**src/rtl/multi_enabler_pkg.sv**
```systemverilog
`default_nettype none
// ============================================================================
// Module      : multi_enabler_pkg
// Description : Shared mode encodings and helpers for the multi-channel
//               hold-enable counter.
// Revision    : 1.0 - initial release
// ============================================================================
package multi_enabler_pkg;

   // Mode field width per channel
   localparam int MODE_W = 2;

   // Channel mode encodings
   localparam logic [MODE_W-1:0] MODE_ONESHOT = 2'b00;
   localparam logic [MODE_W-1:0] MODE_RELOAD  = 2'b01;
   localparam logic [MODE_W-1:0] MODE_FREERUN = 2'b10;
   localparam logic [MODE_W-1:0] MODE_RSVD    = 2'b11;

   // Free-run counts every clock; every other mode (reserved included)
   // advances only on enable.
   function automatic logic mode_step(input logic [MODE_W-1:0] mode,
                                      input logic              enable);
      return (mode == MODE_FREERUN) ? 1'b1 : enable;
   endfunction

   // Gate output: free-run ignores enable, the rest qualify with it.
   function automatic logic mode_gate(input logic [MODE_W-1:0] mode,
                                      input logic              enable,
                                      input logic              nonzero);
      return (mode == MODE_FREERUN) ? nonzero : (enable & nonzero);
   endfunction

   // Only the reload mode wraps back to the stored value on expiry.
   function automatic logic mode_wraps(input logic [MODE_W-1:0] mode);
      return (mode == MODE_RELOAD);
   endfunction

endpackage : multi_enabler_pkg
`default_nettype wire

```
**src/rtl/multi_enabler_channel.sv**
```systemverilog
`default_nettype none
// ============================================================================
// Module      : enabler_channel
// Description : One hold-enable channel: down-counter with stored reload
//               value, registered done pulse and combinational gate output.
// Revision    : 1.0 - initial release
// ============================================================================
module enabler_channel
   import multi_enabler_pkg::*;
#(
   parameter int WIDTH = 8
) (
   input  logic              clk,
   input  logic              reset_n,
   input  logic              load_i,
   input  logic [WIDTH-1:0]  load_count_i,
   input  logic [MODE_W-1:0] mode_i,
   input  logic              enable_i,
   input  logic              abort_i,
   output logic              enabled_o,
   output logic              done_o,
   output logic              active_o
);

   localparam logic [WIDTH-1:0] C_ZERO = '0;
   localparam logic [WIDTH-1:0] C_ONE  = WIDTH'(1);

   logic [WIDTH-1:0] count_q, count_d;
   logic [WIDTH-1:0] reload_q, reload_d;
   logic             done_q, done_d;

   logic             nonzero_w;
   logic             step_w;
   logic             last_w;

   assign nonzero_w = (count_q != C_ZERO);
   assign step_w    = mode_step(mode_i, enable_i);
   assign last_w    = (count_q == C_ONE);

   // Next-state: abort beats load beats decrement; done marks the taken
   // decrement from 1 (expiry in one-shot/free-run, wrap in reload).
   always_comb begin
      count_d  = count_q;
      reload_d = reload_q;
      done_d   = 1'b0;
      if (abort_i) begin
         count_d = C_ZERO;
      end else if (load_i) begin
         count_d  = load_count_i;
         reload_d = load_count_i;
      end else if (step_w && nonzero_w) begin
         done_d = last_w;
         if (last_w && mode_wraps(mode_i)) begin
            count_d = reload_q;
         end else begin
            count_d = count_q - C_ONE;
         end
      end
   end

   // Channel state registers, cleared asynchronously
   always_ff @(posedge clk or negedge reset_n) begin
      if (!reset_n) begin
         count_q  <= C_ZERO;
         reload_q <= C_ZERO;
         done_q   <= 1'b0;
      end else begin
         count_q  <= count_d;
         reload_q <= reload_d;
         done_q   <= done_d;
      end
   end

   assign enabled_o = mode_gate(mode_i, enable_i, nonzero_w);
   assign done_o    = done_q;
   assign active_o  = nonzero_w;

endmodule : enabler_channel
`default_nettype wire

```
**src/rtl/multi_enabler.sv**
```systemverilog
`default_nettype none
// ============================================================================
// Module      : multi_enabler
// Description : CHANNELS independent hold-enable counters with per-channel
//               mode, abort and done pulse, plus an aggregate busy flag.
// Revision    : 1.0 - initial release
// ============================================================================
module multi_enabler
   import multi_enabler_pkg::*;
#(
   parameter int WIDTH    = 8,
   parameter int CHANNELS = 4
) (
   input  logic                      clk,
   input  logic                      reset_n,
   input  logic [CHANNELS-1:0]       load,
   input  logic [CHANNELS*WIDTH-1:0] load_count,
   input  logic [CHANNELS*MODE_W-1:0] mode,
   input  logic [CHANNELS-1:0]       enable,
   input  logic [CHANNELS-1:0]       abort,
   output logic [CHANNELS-1:0]       enabled,
   output logic [CHANNELS-1:0]       done,
   output logic                      busy
);

   logic [CHANNELS-1:0] active_w;

   // One channel per slice of the packed input vectors
   generate
      for (genvar gi = 0; gi < CHANNELS; gi++) begin : g_ch
         enabler_channel #(
            .WIDTH (WIDTH)
         ) u_chan (
            .clk          (clk),
            .reset_n      (reset_n),
            .load_i       (load[gi]),
            .load_count_i (load_count[gi*WIDTH +: WIDTH]),
            .mode_i       (mode[gi*MODE_W +: MODE_W]),
            .enable_i     (enable[gi]),
            .abort_i      (abort[gi]),
            .enabled_o    (enabled[gi]),
            .done_o       (done[gi]),
            .active_o     (active_w[gi])
         );
      end
   endgenerate

   assign busy = |active_w;

endmodule : multi_enabler
`default_nettype wire
```
**config.mk**
```make
export PLATFORM = asap7
export DESIGN_NAME = multi_enabler
export DESIGN_NICKNAME = d
export VERILOG_FILES = /design/src/rtl/multi_enabler_pkg.sv /design/src/rtl/multi_enabler_channel.sv /design/src/rtl/multi_enabler.sv
export SDC_FILE = /design/constraint.sdc
export NUM_CORES = 1
export LEC_CHECK = 0
export BUFFER_PORTS_ARGS = -buffer_cell BUFx2_ASAP7_75t_R
export CAP_MARGIN = 20
export CORE_ASPECT_RATIO = 0.8
export CORE_UTILIZATION = 35
export CORNER = TC
export DETAILED_ROUTE_END_ITERATION = 7
export GPL_TIMING_DRIVEN = 0
export PLACE_DENSITY = 0.56
export SYNTH_ARGS = -nofsm -noshare
export SYNTH_HDL_FRONTEND = slang
export SYNTH_SLANG_ARGS = --single-unit
```
**constraint.sdc**
```tcl
# times in ps, capacitances in fF
create_clock -name clk -period 260 [get_ports clk]
set_clock_uncertainty 20 [all_clocks]
set_input_delay 26 -clock clk [delete_from_list [all_inputs] [get_ports clk]]
set_output_delay 26 -clock clk [all_outputs]
set_load 0.5 [all_outputs]
```
## After elaboration in Yosys (flattened, before gate mapping)

Index checks and enable logic that the tools add are counted.
W data, S select, Z words.

| storage, ports and cells | value |
|---|---|
| output and inout port bits | 9 |
| input port bits | 54 |
| word-level logic and storage cells | 93 |
| bits in registers | 68 |

| cells by class | value |
|---|---|
| $add $sub $neg | 4 |
| reduce and logical (&&, ||, !) cells | 21 |
| multiplexer cells | 36 |
| equal/unequal tests | 12 |
| bitwise logic cells | 8 |

Operators with widths:

| kind | count |
|---|---|
| $mux W8 | 16 |
| $eq A8 B1 Y1 const B | 4 |
| $reduce_bool A8 Y1 | 4 |
| $sub A8 B1 Y8 const B | 4 |
| $mux W1 | 20 |
| $reduce_bool A3 Y1 | 4 |
| $eq A2 B1 Y1 const B | 4 |
| $eq A2 B2 Y1 const B | 4 |
| $logic_and A1 B1 Y1 | 8 |
| $reduce_and A2 Y1 | 4 |
| $and A1 B1 Y1 | 4 |
| $not A1 Y1 | 4 |
| $reduce_or A4 Y1 | 1 |

## Logic depth before layout (Yosys ltp)

Gate-level depths: netlist of the first run.

| depth | value |
|---|---|
| depth after elaboration | 6 |
| mapped depth | 7 |
| depth with buffers taken out | 5 |

## Cells and area by module

Synthesis of the first run repeated with hierarchy kept, for this count alone.

| second synthesis, totals | value |
|---|---|
| cell total of the unflattened synthesis | 405 |
| area, all modules | 59.822 um^2 |

Modules (own cells, without submodules):

| module | area each (um^2) | cells an instance | seq. area each (um^2) | instances |
|---|---|---|---|---|
| enabler_channel | 14.930 | 101 | 6.444 | 4 |
| multi_enabler | 0.102 | 1 | 0.000 | 1 |

## Worst setup path before layout of the first run

Ideal clock, no wire load.

| timing path | value |
|---|---|
| path kind | reg2reg |
| start | reg g_ch[3].u_chan.count_q[3] |
| end | reg g_ch[3].u_chan.count_q[7] |
| data required time | 231.4 ps |
| slack | -31.4 ps |
| buffers on the path | 1 |
| setup time | 8.6 ps |
| cell stages (with the launch flop) | 7 |
| period minus slack after synthesis | 291.4 ps |
| data arrival time | 262.8 ps |
| cells stage by stage | DFFASRHQNx1 -> AND5x2 -> AND4x2 -> OA21x2 -> BUFx6f -> AOI211x1 -> AO221x2 |

| on the way | value |
|---|---|
| cells in the longest elaborated chain, start to end | 6 |
| elaborated cells between the ends (all ways) | 10 |
| those cells by class | add/sub (1); eq/ne (1); mux (4); reduce/logical (4) |

RTL lines:

| what | RTL line | RTL |
|---|---|---|
| start, declared | multi_enabler_channel.sv:28 | `logic [WIDTH-1:0] count_q, count_d;` |
| start signal, assigned | multi_enabler_channel.sv:68 | `count_q <= count_d;` |
| branches (longest 6 deep; another with $sub A8 B1 Y8) | -- |  |

Parallel ways; which one is timed is not known. The select of a mux whose other input is x is not followed.
A chain may end at the register's enable or synchronous reset.

## Worst setup path after layout of the first run

| timing path | value |
|---|---|
| start | reg g_ch[3].u_chan.count_q[2] |
| end | out busy |

| on the way | value |
|---|---|
| cells in the longest elaborated chain, start to end | 2 |

RTL lines:

| what | RTL line | RTL |
|---|---|---|
| $reduce_bool A8 Y1 | multi_enabler_channel.sv:36 | `assign nonzero_w = (count_q != C_ZERO);` |
| $reduce_or A4 Y1 | multi_enabler.sv:48 | `assign busy = \|active_w;` |
| end, declared | multi_enabler.sv:23 | `output logic busy` |

Every way passes these cells.

==> flow_summary.toml, run 1 <==
[floorplan]
initial_utilization_pct = 35.67
fp.dieH_um = 13.77
num_rows = 43
core_um2 = 169.9
dieArea_um2 = 230.1
die_w_um = 16.71
ioPinCount = 63

[critical_path]
cp-end-kind = "output pin"
worstPathMaxFanout = 5
start_kind = "flop"
crit_type = "reg2out"
cp.required_ps = 214
worstPathArrival_ps = 297
reg2regPathDepth = 7

[grt]
grt_pass1_vias = 5239
grt_pass1_wl_um = 2440
grt-ovfl-total = 0
grt_max_degree = 69
grt_use_total_pct = 8.041

[status]
outcome = "finished, violations left"
violations = "negative setup slack"

[power_and_ir_drop]
switching_power_w = 0.0003322
p_int_w = 0.0006587
pwr-share-seq_pct = 31.2
clockPowerShare_pct = 23.2
powerDensity_nw_per_um2 = 10870
p_comb_share_pct = 45.7
irDropWorstVdd_mv = 4.352
swShare_pct = 33.52
p_leak_nw = 69.90

[clocking]
cts-root-buf = "BUFx4"
numCtsBuffers = 9
cts_tree = "done"
clk_pin_slew_worst_paths_ps = 22
cts_htree_levels = 3
clock_latency_ps = 64
cts_sinks = 68
cts_buffer_depth = 2

[sta]
finalSetupViolations = 37
fmax_ghz = 2.917
rsz0062_at_grt = "true"
worst_pin_slew_ps = 66.57
fin_crit_sh_pct = 131.9
slew_headroom_pct = 79.20
slew_violations = 0
hold_viol_final = 0
period_minus_slack_ps = 342.8
worst_slack_ps = -82.83

[finish]
final_common_cell = "BUFx2"
layout_common_cells = "BUFx2, DFFASRHQNx1, TIEHIx1, INVx1"
finalInstanceArea_um2 = 91.20
nFillCells = 938
area_growth_pct = 50.47
fin_cells = 863
antennaDiodeCount = 0
nets = 827
layout-drive-gt1-share_pct = 48.65

[logic_synthesis]
synth_ff_type = "DFFASRHQNx1"
synthTopCellsByArea = "DFFASRHQNx1, AO21x1, NOR2x1, INVx1, XNOR2x2"
synth_area_um2 = 60.61
synthArstFlopShare_pct = 100.0
ys_seq_area_share_pct = 42.53
yosysWarnings = 1
synth_cell_type_count = 36
yosys.area.top_type = "DFFASRHQNx1"
ys_ff_latch = 68
syn_avg_cell_area_um2 = 0.1356
netlist_instances = 447
netlist.area_leader.share_pct = 42.53

[detailed_routing]
ant_nets = 0
dr_total_vias = 5386
dr.first_iter.drc_count = 78
first_pass_iters = 2
drt_wl_total_um = 1491
drc = 0
viasPerCell = 6.241
post_drt_wl_per_cell_um = 1.728

[flow_run]
maxCapViolCount = 0

[place]
portBuffers = 60
place.gp.congestion = 0.5579
hpwl_um = 917.9
dpl_cell_area_um2 = 70.95
dpl.cell_count = 660

[hold_path]
hold_path_depth = 4
hp-class = "in2reg"
-- worst max-delay path, stage by stage (launching register included) --
cell and delay [ps]:
DFFASRHQNx1 76, AND5x2 42, AND4x2 42, NAND3x1 11
OR4x1 41, BUFx3 20
-- registers in the layout, indices dropped and copies added (netlist names) --
| name | count |
|---|---|
| g_ch.u_chan.count_q | 32 |
| g_ch.u_chan.reload_q | 32 |
| g_ch.u_chan.done_o | 4 |
-- power groups by stage --
| stage | Sequential, W | Clock (W) | Combinational [W] |
|---|---|---|---|
| global route | 0.000312 | 0.000243 | 0.000473 |
| floorplan | 0.000320 | 0 | 0.000250 |
| detailed placement | 0.000325 | 0 | 0.000298 |
| CTS | 0.000310 | 0.000234 | 0.000425 |
| global placement | 0.000325 | 0 | 0.000295 |
| finish | 0.000309 | 0.000230 | 0.000452 |
-- per-stage QoR --
| step | total power [W] | util (%) | setup TNS (ps) | setup WS, ps | hold WS [ps] |
|---|---|---|---|---|---|
| 2_1_floorplan | 0.0005701 | - | -249.8 | -27.50 | -15.16 |
| 3_3_place_gp | 0.0006204 | 41.76 | -866.8 | -45.95 | 32.25 |
| 3_5_place_dp | 0.0006231 | 41.76 | -899.3 | -48.38 | 32.40 |
| 4_1_cts | 0.0009681 | 51.69 | -930.8 | -91.63 | 0.05450 |
| 5_1_grt | 0.001027 | 53.68 | -1139 | -95.52 | 0.2088 |
| 6_report | 0.0009910 | 53.68 | -872.4 | -82.83 | 3.262 |
-- routing by layer --
metal / up-vias / global-route usage [%] / routed length [µm]
M7: - / 0 / 0
M6: 0 / 0 / 0
M5: 0 / 2.094 / 44
M4: 44 / 2.730 / 104
M3: 239 / 16.14 / 730
M2: 2984 / 18.30 / 612
M1: 2119 / - / -
-- cells in the mapped netlist (all sizes together), types with 2 or more instances --
cell type  number
AND2           15
AND3           15
AND4            9
AND5            9
AO21           65
AO221           3
AO222           6
AO32           15
AOI21          11
AOI22           2
BUF            24
DFFASRHQN      68
INV            67
NAND2          22
NAND3           5
NOR2           39
OA21           19
OA211           5
OAI21          13
OR2             5
OR3             9
OR4             3
XNOR2          13
-- final timing paths --
| check | slack [ps] | from | end |
|---|---|---|---|
| min in group asynchronous | 5 | reset_n | g_ch[3].u_chan.reload_q[3]$_DFFE_PN0P_ |
| worst min register to register | 38 | g_ch[0].u_chan.reload_q[1]$_DFFE_PN0P_ | g_ch[0].u_chan.reload_q[1]$_DFFE_PN0P_ |
| worst max register to register | -50 | g_ch[3].u_chan.count_q[2]$_DFFE_PN0P_ | g_ch[3].u_chan.count_q[0]$_DFFE_PN0P_ |
| worst min-delay path | 3 | enable[1] | g_ch[1].u_chan.done_o$_DFF_PN0_ |
| worst max-delay path | -83 | g_ch[3].u_chan.count_q[2]$_DFFE_PN0P_ | busy |
| max in group asynchronous | 145 | reset_n | g_ch[2].u_chan.reload_q[1]$_DFFE_PN0P_ |
-- timing repair --
item / 4_1_cts / 5_1_grt
cloned: 3 / 0
setup endpoints to repair: 37 / 37
endpoints found under the hold margin: 67 / 77
gates resized for setup: 43 / 15
setup buffers: 51 / 23
pin swaps: 32 / 28
hold buffers: 105 / 13
-- area by class of cell --
| cell class | count | area [µm²] | area share, % |
|---|---|---|---|
| Multi-Input combinational cell | 288 | 32.59 | 35.73 |
| Timing Repair Buffer | 251 | 20.78 | 22.78 |
| Clock buffer | 15 | 1.750 | 1.918 |
| Inverter | 67 | 2.945 | 3.229 |
| Tie cell | 68 | 2.974 | 3.261 |
| Buffer | 20 | 1.881 | 2.062 |
| Tap cell | 86 | 2.508 | 2.750 |
| Sequential cell | 68 | 25.78 | 28.27 |
-- cells by family after synthesis --
kind of cell | Yosys count | synth area share [%]
AOI/OAI and AO/OA | 141 | 24.51
and+or+nand+nor | 132 | 20.93
buffers and inverters | 91 | 8.251
DFF | 68 | 42.53
xor gates and xnor gates | 14 | 3.705
other | 1 | 0.07217
Power figures use the tool's default switching activity.
==> run 2, diff against run 1 <==
--- a/config.mk
+++ b/config.mk
@@ -12,7 +12,8 @@
 export CORNER = TC
 export DETAILED_ROUTE_END_ITERATION = 7
 export GPL_TIMING_DRIVEN = 0
-export PLACE_DENSITY = 0.56
+export PLACE_DENSITY = 0.54
+export RECOVER_POWER = 100
 export SYNTH_ARGS = -nofsm -noshare
 export SYNTH_HDL_FRONTEND = slang
 export SYNTH_SLANG_ARGS = --single-unit
==> constraint.sdc (replaced) <==
# times in ps, capacitances in fF
create_clock -name clk -period 400 [get_ports clk]
set_clock_uncertainty 20 [all_clocks]
set_input_delay 40 -clock clk [delete_from_list [all_inputs] [get_ports clk]]
set_output_delay 40 -clock clk [all_outputs]
set_load 0.5 [all_outputs]
==> flow_summary.toml, run 2 (synthesis results as in run 1) <==
[place]
place.gp.congestion = 0.5321
portBuffers = 60
hpwl_um = 895.3

[power_and_ir_drop]
finalPower_w = 0.0005602
p_int_w = 0.0003608
pwr-share-seq_pct = 36.9
powerDensity_nw_per_um2 = 7228
irDropWorstVdd_mv = 2.490
p_leak_nw = 51.05
p_comb_share_pct = 36.0
switching_power_w = 0.0001994
swShare_pct = 35.59
clockPowerShare_pct = 27.1

[sta]
fmax_ghz = 2.637
period_minus_slack_ps = 379.2
tns_ps = 0
hold_viol_final = 0
slew_violations = 0
rsz0062_at_grt = "false"
finalSetupViolations = 0
fin_crit_sh_pct = 94.80
worst_pin_slew_ps = 136.3
slew_headroom_pct = 57.42
whs_ps = 5.316

[critical_path]
worstPathArrival_ps = 319
reg2regPathDepth = 6
path_cells = "AND5x2, AND4x2, NAND3x1, OR4x1, BUFx2"
cp-end-kind = "output pin"
crit_type = "reg2out"
cp.required_ps = 340
worstPathMaxFanout = 5
cpMaxStageDelayCell = "DFFASRHQNx1"
start_kind = "flop"
max_stage_delay_ps = 80

[grt]
grt_pass1_wl_um = 2103
grt_pass1_vias = 4468
grt-ovfl-total = 0
grt_max_degree = 69
grt_use_total_pct = 6.988

[clocking]
numCtsBuffers = 9
cts_buffer_depth = 2
clock_latency_ps = 65
cts_tree = "done"
cts_sinks = 68
cts_htree_levels = 3
clk_pin_slew_worst_paths_ps = 25
cts-root-buf = "BUFx4"

[finish]
layout_common_cells = "BUFx2, DFFASRHQNx1, TIEHIx1, INVx1, AO21x1"
final_core_util_pct = 45.62
layout-drive-gt1-share_pct = 36.45
area_growth_pct = 27.88
final_common_cell = "BUFx2"
nets = 713
antennaDiodeCount = 0
nFillCells = 954

[status]
outcome = "complete, no violations"

[flow_run]
maxCapViolCount = 0

[hold_path]
hp-class = "in2reg"
hold_path_depth = 3

[floorplan]
initial_utilization_pct = 35.67
die_w_um = 16.71
fp.dieH_um = 13.77
dieArea_um2 = 230.1
ioPinCount = 63
core_um2 = 169.9
num_rows = 43

[detailed_routing]
post_drt_wl_per_cell_um = 1.693
dr.first_iter.drc_count = 100
first_pass_iters = 3
drc = 0
viasPerCell = 6.448
drt_wl_total_um = 1270
dr_total_vias = 4836
ant_nets = 0
[run 2: timing repair]
action,CTS,global route
setup buffers,0,0
resized for setup,0,0
hold buffers,67,5
endpoints found under the hold margin,62,19
[run 2: per-layer routing]
metal	track usage [%]	wire [µm]
M7	0	0
M2	17.00	549
M3	12.61	564
M5	2.146	43
M4	2.747	113
M6	0	0
[run 2: power groups by stage]
stage / Sequential (W) / Combinational (W) / Clock, W
after floorplan: 0.000208 / 0.000160 / 0
after global placement: 0.000211 / 0.000189 / 0
after detailed placement: 0.000211 / 0.000190 / 0
after CTS: 0.000207 / 0.000201 / 0.000155
after global routing: 0.000209 / 0.000213 / 0.000161
final: 0.000207 / 0.000202 / 0.000152
[run 2: worst paths after layout]
kind	start	end	slack [ps]
max	g_ch[3].u_chan.count_q[3]$_DFFE_PN0P_	busy	21
min in group asynchronous	reset_n	g_ch[3].u_chan.reload_q[1]$_DFFE_PN0P_	27
min	load[0]	g_ch[0].u_chan.count_q[2]$_DFFE_PN0P_	5
max in group asynchronous	reset_n	g_ch[0].u_chan.count_q[0]$_DFFE_PN0P_	283
max reg2reg	g_ch[2].u_chan.count_q[2]$_DFFE_PN0P_	g_ch[2].u_chan.count_q[0]$_DFFE_PN0P_	71
min reg2reg	g_ch[0].u_chan.reload_q[1]$_DFFE_PN0P_	g_ch[0].u_chan.reload_q[1]$_DFFE_PN0P_	37
[run 2: cell type report]
| type | count | area, µm² | share of cell area [%] |
|---|---|---|---|
| Clock inverter | 4 | 0.3645 | 0.4703 |
| Tap cell | 86 | 2.508 | 3.236 |
| Inverter | 67 | 2.931 | 3.781 |
| Tie cell | 68 | 2.974 | 3.837 |
| Sequential cell | 68 | 25.78 | 33.26 |
| Clock buffer | 12 | 1.473 | 1.900 |
| Multi-Input combinational cell | 287 | 29.77 | 38.41 |
| Buffer | 24 | 1.939 | 2.502 |
| Timing Repair Buffer | 134 | 9.769 | 12.60 |
[run 2: critical path, delay by kind of cell, from the launching register on]
| kind | cells | cell delay (ps) |
|---|---|---|
| and+or+nand+nor | 4 | 151 |
| DFF | 1 | 80 |
| buffers and inverters | 1 | 21 |
[run 2: through the flow]
stage	instance area [µm²]	worst slack, ps	std cells
2_1_floorplan	63.54	108.6	514
3_3_place_gp	70.42	91.18	660
3_5_place_dp	70.42	90.30	660
4_1_cts	77.14	15.52	743
6_report	77.51	20.81	750
5_1_grt	77.51	3.629	750
==> run 3, diff against run 2 <==
--- a/config.mk
+++ b/config.mk
@@ -13,7 +13,7 @@
 export DETAILED_ROUTE_END_ITERATION = 7
 export GPL_TIMING_DRIVEN = 0
 export PLACE_DENSITY = 0.54
-export RECOVER_POWER = 100
+export RECOVER_POWER = 25
 export SYNTH_ARGS = -nofsm -noshare
 export SYNTH_HDL_FRONTEND = slang
 export SYNTH_SLANG_ARGS = --single-unit
==> flow_summary.toml, run 3 (synthesis results as in run 1) <==
[detailed_routing]
drc = 0
viasPerCell = 6.468
drt_wl_total_um = 1269
ant_nets = 0
dr.first_iter.drc_count = 106
routedLengthm2_um = 549
wl_m3_um = 564
first_pass_iters = 3
wl_m4_um = 111
post_drt_wl_per_cell_um = 1.692
dr_total_vias = 4851

[status]
outcome = "complete, no violations"

[power_and_ir_drop]
p_int_w = 0.0003614
pwr-share-seq_pct = 36.8
powerDensity_nw_per_um2 = 7222
irDropWorstVdd_mv = 2.493
clockPowerShare_pct = 27.1
switching_power_w = 0.0001994
p_comb_share_pct = 36.1
swShare_pct = 35.55
p_leak_nw = 51.43
finalPower_w = 0.0005608

[finish]
area_growth_pct = 28.12
nets = 713
layout-drive-gt1-share_pct = 36.60
fin_cells = 750
final_common_cell = "BUFx2"
layout_common_cells = "BUFx2, DFFASRHQNx1, TIEHIx1, INVx1, AO21x1"
nFillCells = 954
antennaDiodeCount = 0

[place]
hpwl_um = 895.3
dpl.cell_count = 660
place.gp.congestion = 0.5321
portBuffers = 60

[clocking]
cts-root-buf = "BUFx4"
cts_htree_levels = 3
cts_sinks = 68
cts_tree = "done"
cts_buffer_depth = 2
numCtsBuffers = 9
clk_pin_slew_worst_paths_ps = 25
clock_latency_ps = 65
ctsResizeCount = 0

[grt]
grt-ovfl-total = 0
grt_max_degree = 69
grt_pass1_vias = 4468
grt_use_total_pct = 6.988
grt_pass1_wl_um = 2103

[flow_run]
maxCapViolCount = 0

[sta]
slew_headroom_pct = 57.42
fin_crit_sh_pct = 94.79
period_minus_slack_ps = 379.2
fmax_ghz = 2.637
hold_viol_final = 0
worst_pin_slew_ps = 136.3
rsz0062_at_grt = "false"
tns_ps = 0
finalSetupViolations = 0
slew_violations = 0

[critical_path]
worstPathMaxFanout = 5
r2r_slack_ps = 85
path_buf_inv = 1
startpoint = "g_ch[3].u_chan.count_q[3]$_DFFE_PN0P_"
max_stage_delay_ps = 80
path_cells = "AND5x2, AND4x2, NAND3x1, OR4x1, BUFx2"
crit_type = "reg2out"
cp-end-kind = "output pin"
critical_path.top_delay_family = "simple AND/OR/NAND/NOR gates"
start_kind = "flop"
cpMaxStageDelayCell = "DFFASRHQNx1"
worstPathArrival_ps = 319
timing.rr.start = "g_ch[2].u_chan.count_q[2]$_DFFE_PN0P_"
cp.required_ps = 340

[hold_path]
hp-class = "in2reg"
min_from = "load[0]"

[floorplan]
initial_utilization_pct = 35.67
core_um2 = 169.9
ioPinCount = 63
dieArea_um2 = 230.1
die_w_um = 16.71
num_rows = 43
fp.dieH_um = 13.77
[run 3: repair_timing]
| action | CTS | global route |
|---|---|---|
| hold endpoints to repair | 62 | 19 |
| hold buffers | 67 | 5 |
| endpoints found under the setup margin | 0 | 0 |
| setup buffers | 0 | 0 |
[run 3: through the flow]
| stage | instance area (µm²) | utilization [%] | hold slack (ps) | setup WS (ps) |
|---|---|---|---|---|
| finish | 77.65 | 45.71 | 5.324 | 20.82 |
| global route | 77.65 | 45.71 | 1.175 | 3.628 |
| CTS | 77.14 | 45.40 | 0.5676 | 15.52 |
| detailed placement | 70.42 | 41.45 | 37.59 | 90.30 |
| global placement | 70.42 | 41.45 | 38.70 | 91.18 |
| floorplan | 63.54 | - | -1.163 | 108.6 |
[run 3: per-layer routing]
layer  global-route usage [%]  up-vias  part of all wire, %
M4                      2.747       41                  8.7
M5                      2.146        0                  3.4
M2                      17.00     2658                   43
M7                          0        -                    0
M6                          0        0                    0
M3                      12.61      259                   44
M1                          -     1893                    -
[run 3: worst min-delay path, cell delays in order]
cell and delay (ps):
BUFx2 23, AO32x1 25, AO21x1 17
[run 3: power by group through the flow]
stage          combinational [W]  clock, W  sequential (W)
6_report                0.000202  0.000152        0.000207
2_1_floorplan           0.000160         0        0.000208
4_1_cts                 0.000201  0.000155        0.000207
3_5_place_dp            0.000190         0        0.000211
3_3_place_gp            0.000189         0        0.000211
5_1_grt                 0.000214  0.000161        0.000209
[run 3: worst paths after layout]
check,end,depth (start not counted)
min in group asynchronous,g_ch[3].u_chan.reload_q[1]$_DFFE_PN0P_,5
max reg2reg,g_ch[2].u_chan.count_q[0]$_DFFE_PN0P_,6
max in group asynchronous,g_ch[0].u_chan.count_q[0]$_DFFE_PN0P_,5
max,busy,5
min,g_ch[0].u_chan.count_q[2]$_DFFE_PN0P_,3
min reg2reg,g_ch[0].u_chan.reload_q[1]$_DFFE_PN0P_,1
[run 3: layout make-up]
class | count | area, µm² | share of cell area (%)
clock buffers | 12 | 1.473 | 1.896
flip-flops and latches | 68 | 25.78 | 33.20
multi-input cells | 287 | 29.79 | 38.36
inverters | 67 | 2.931 | 3.774
clock inverters | 4 | 0.3645 | 0.4694
well taps | 86 | 2.508 | 3.229
tie cells | 68 | 2.974 | 3.830
repair buffers | 134 | 9.769 | 12.58
plain buffers | 24 | 2.070 | 2.666
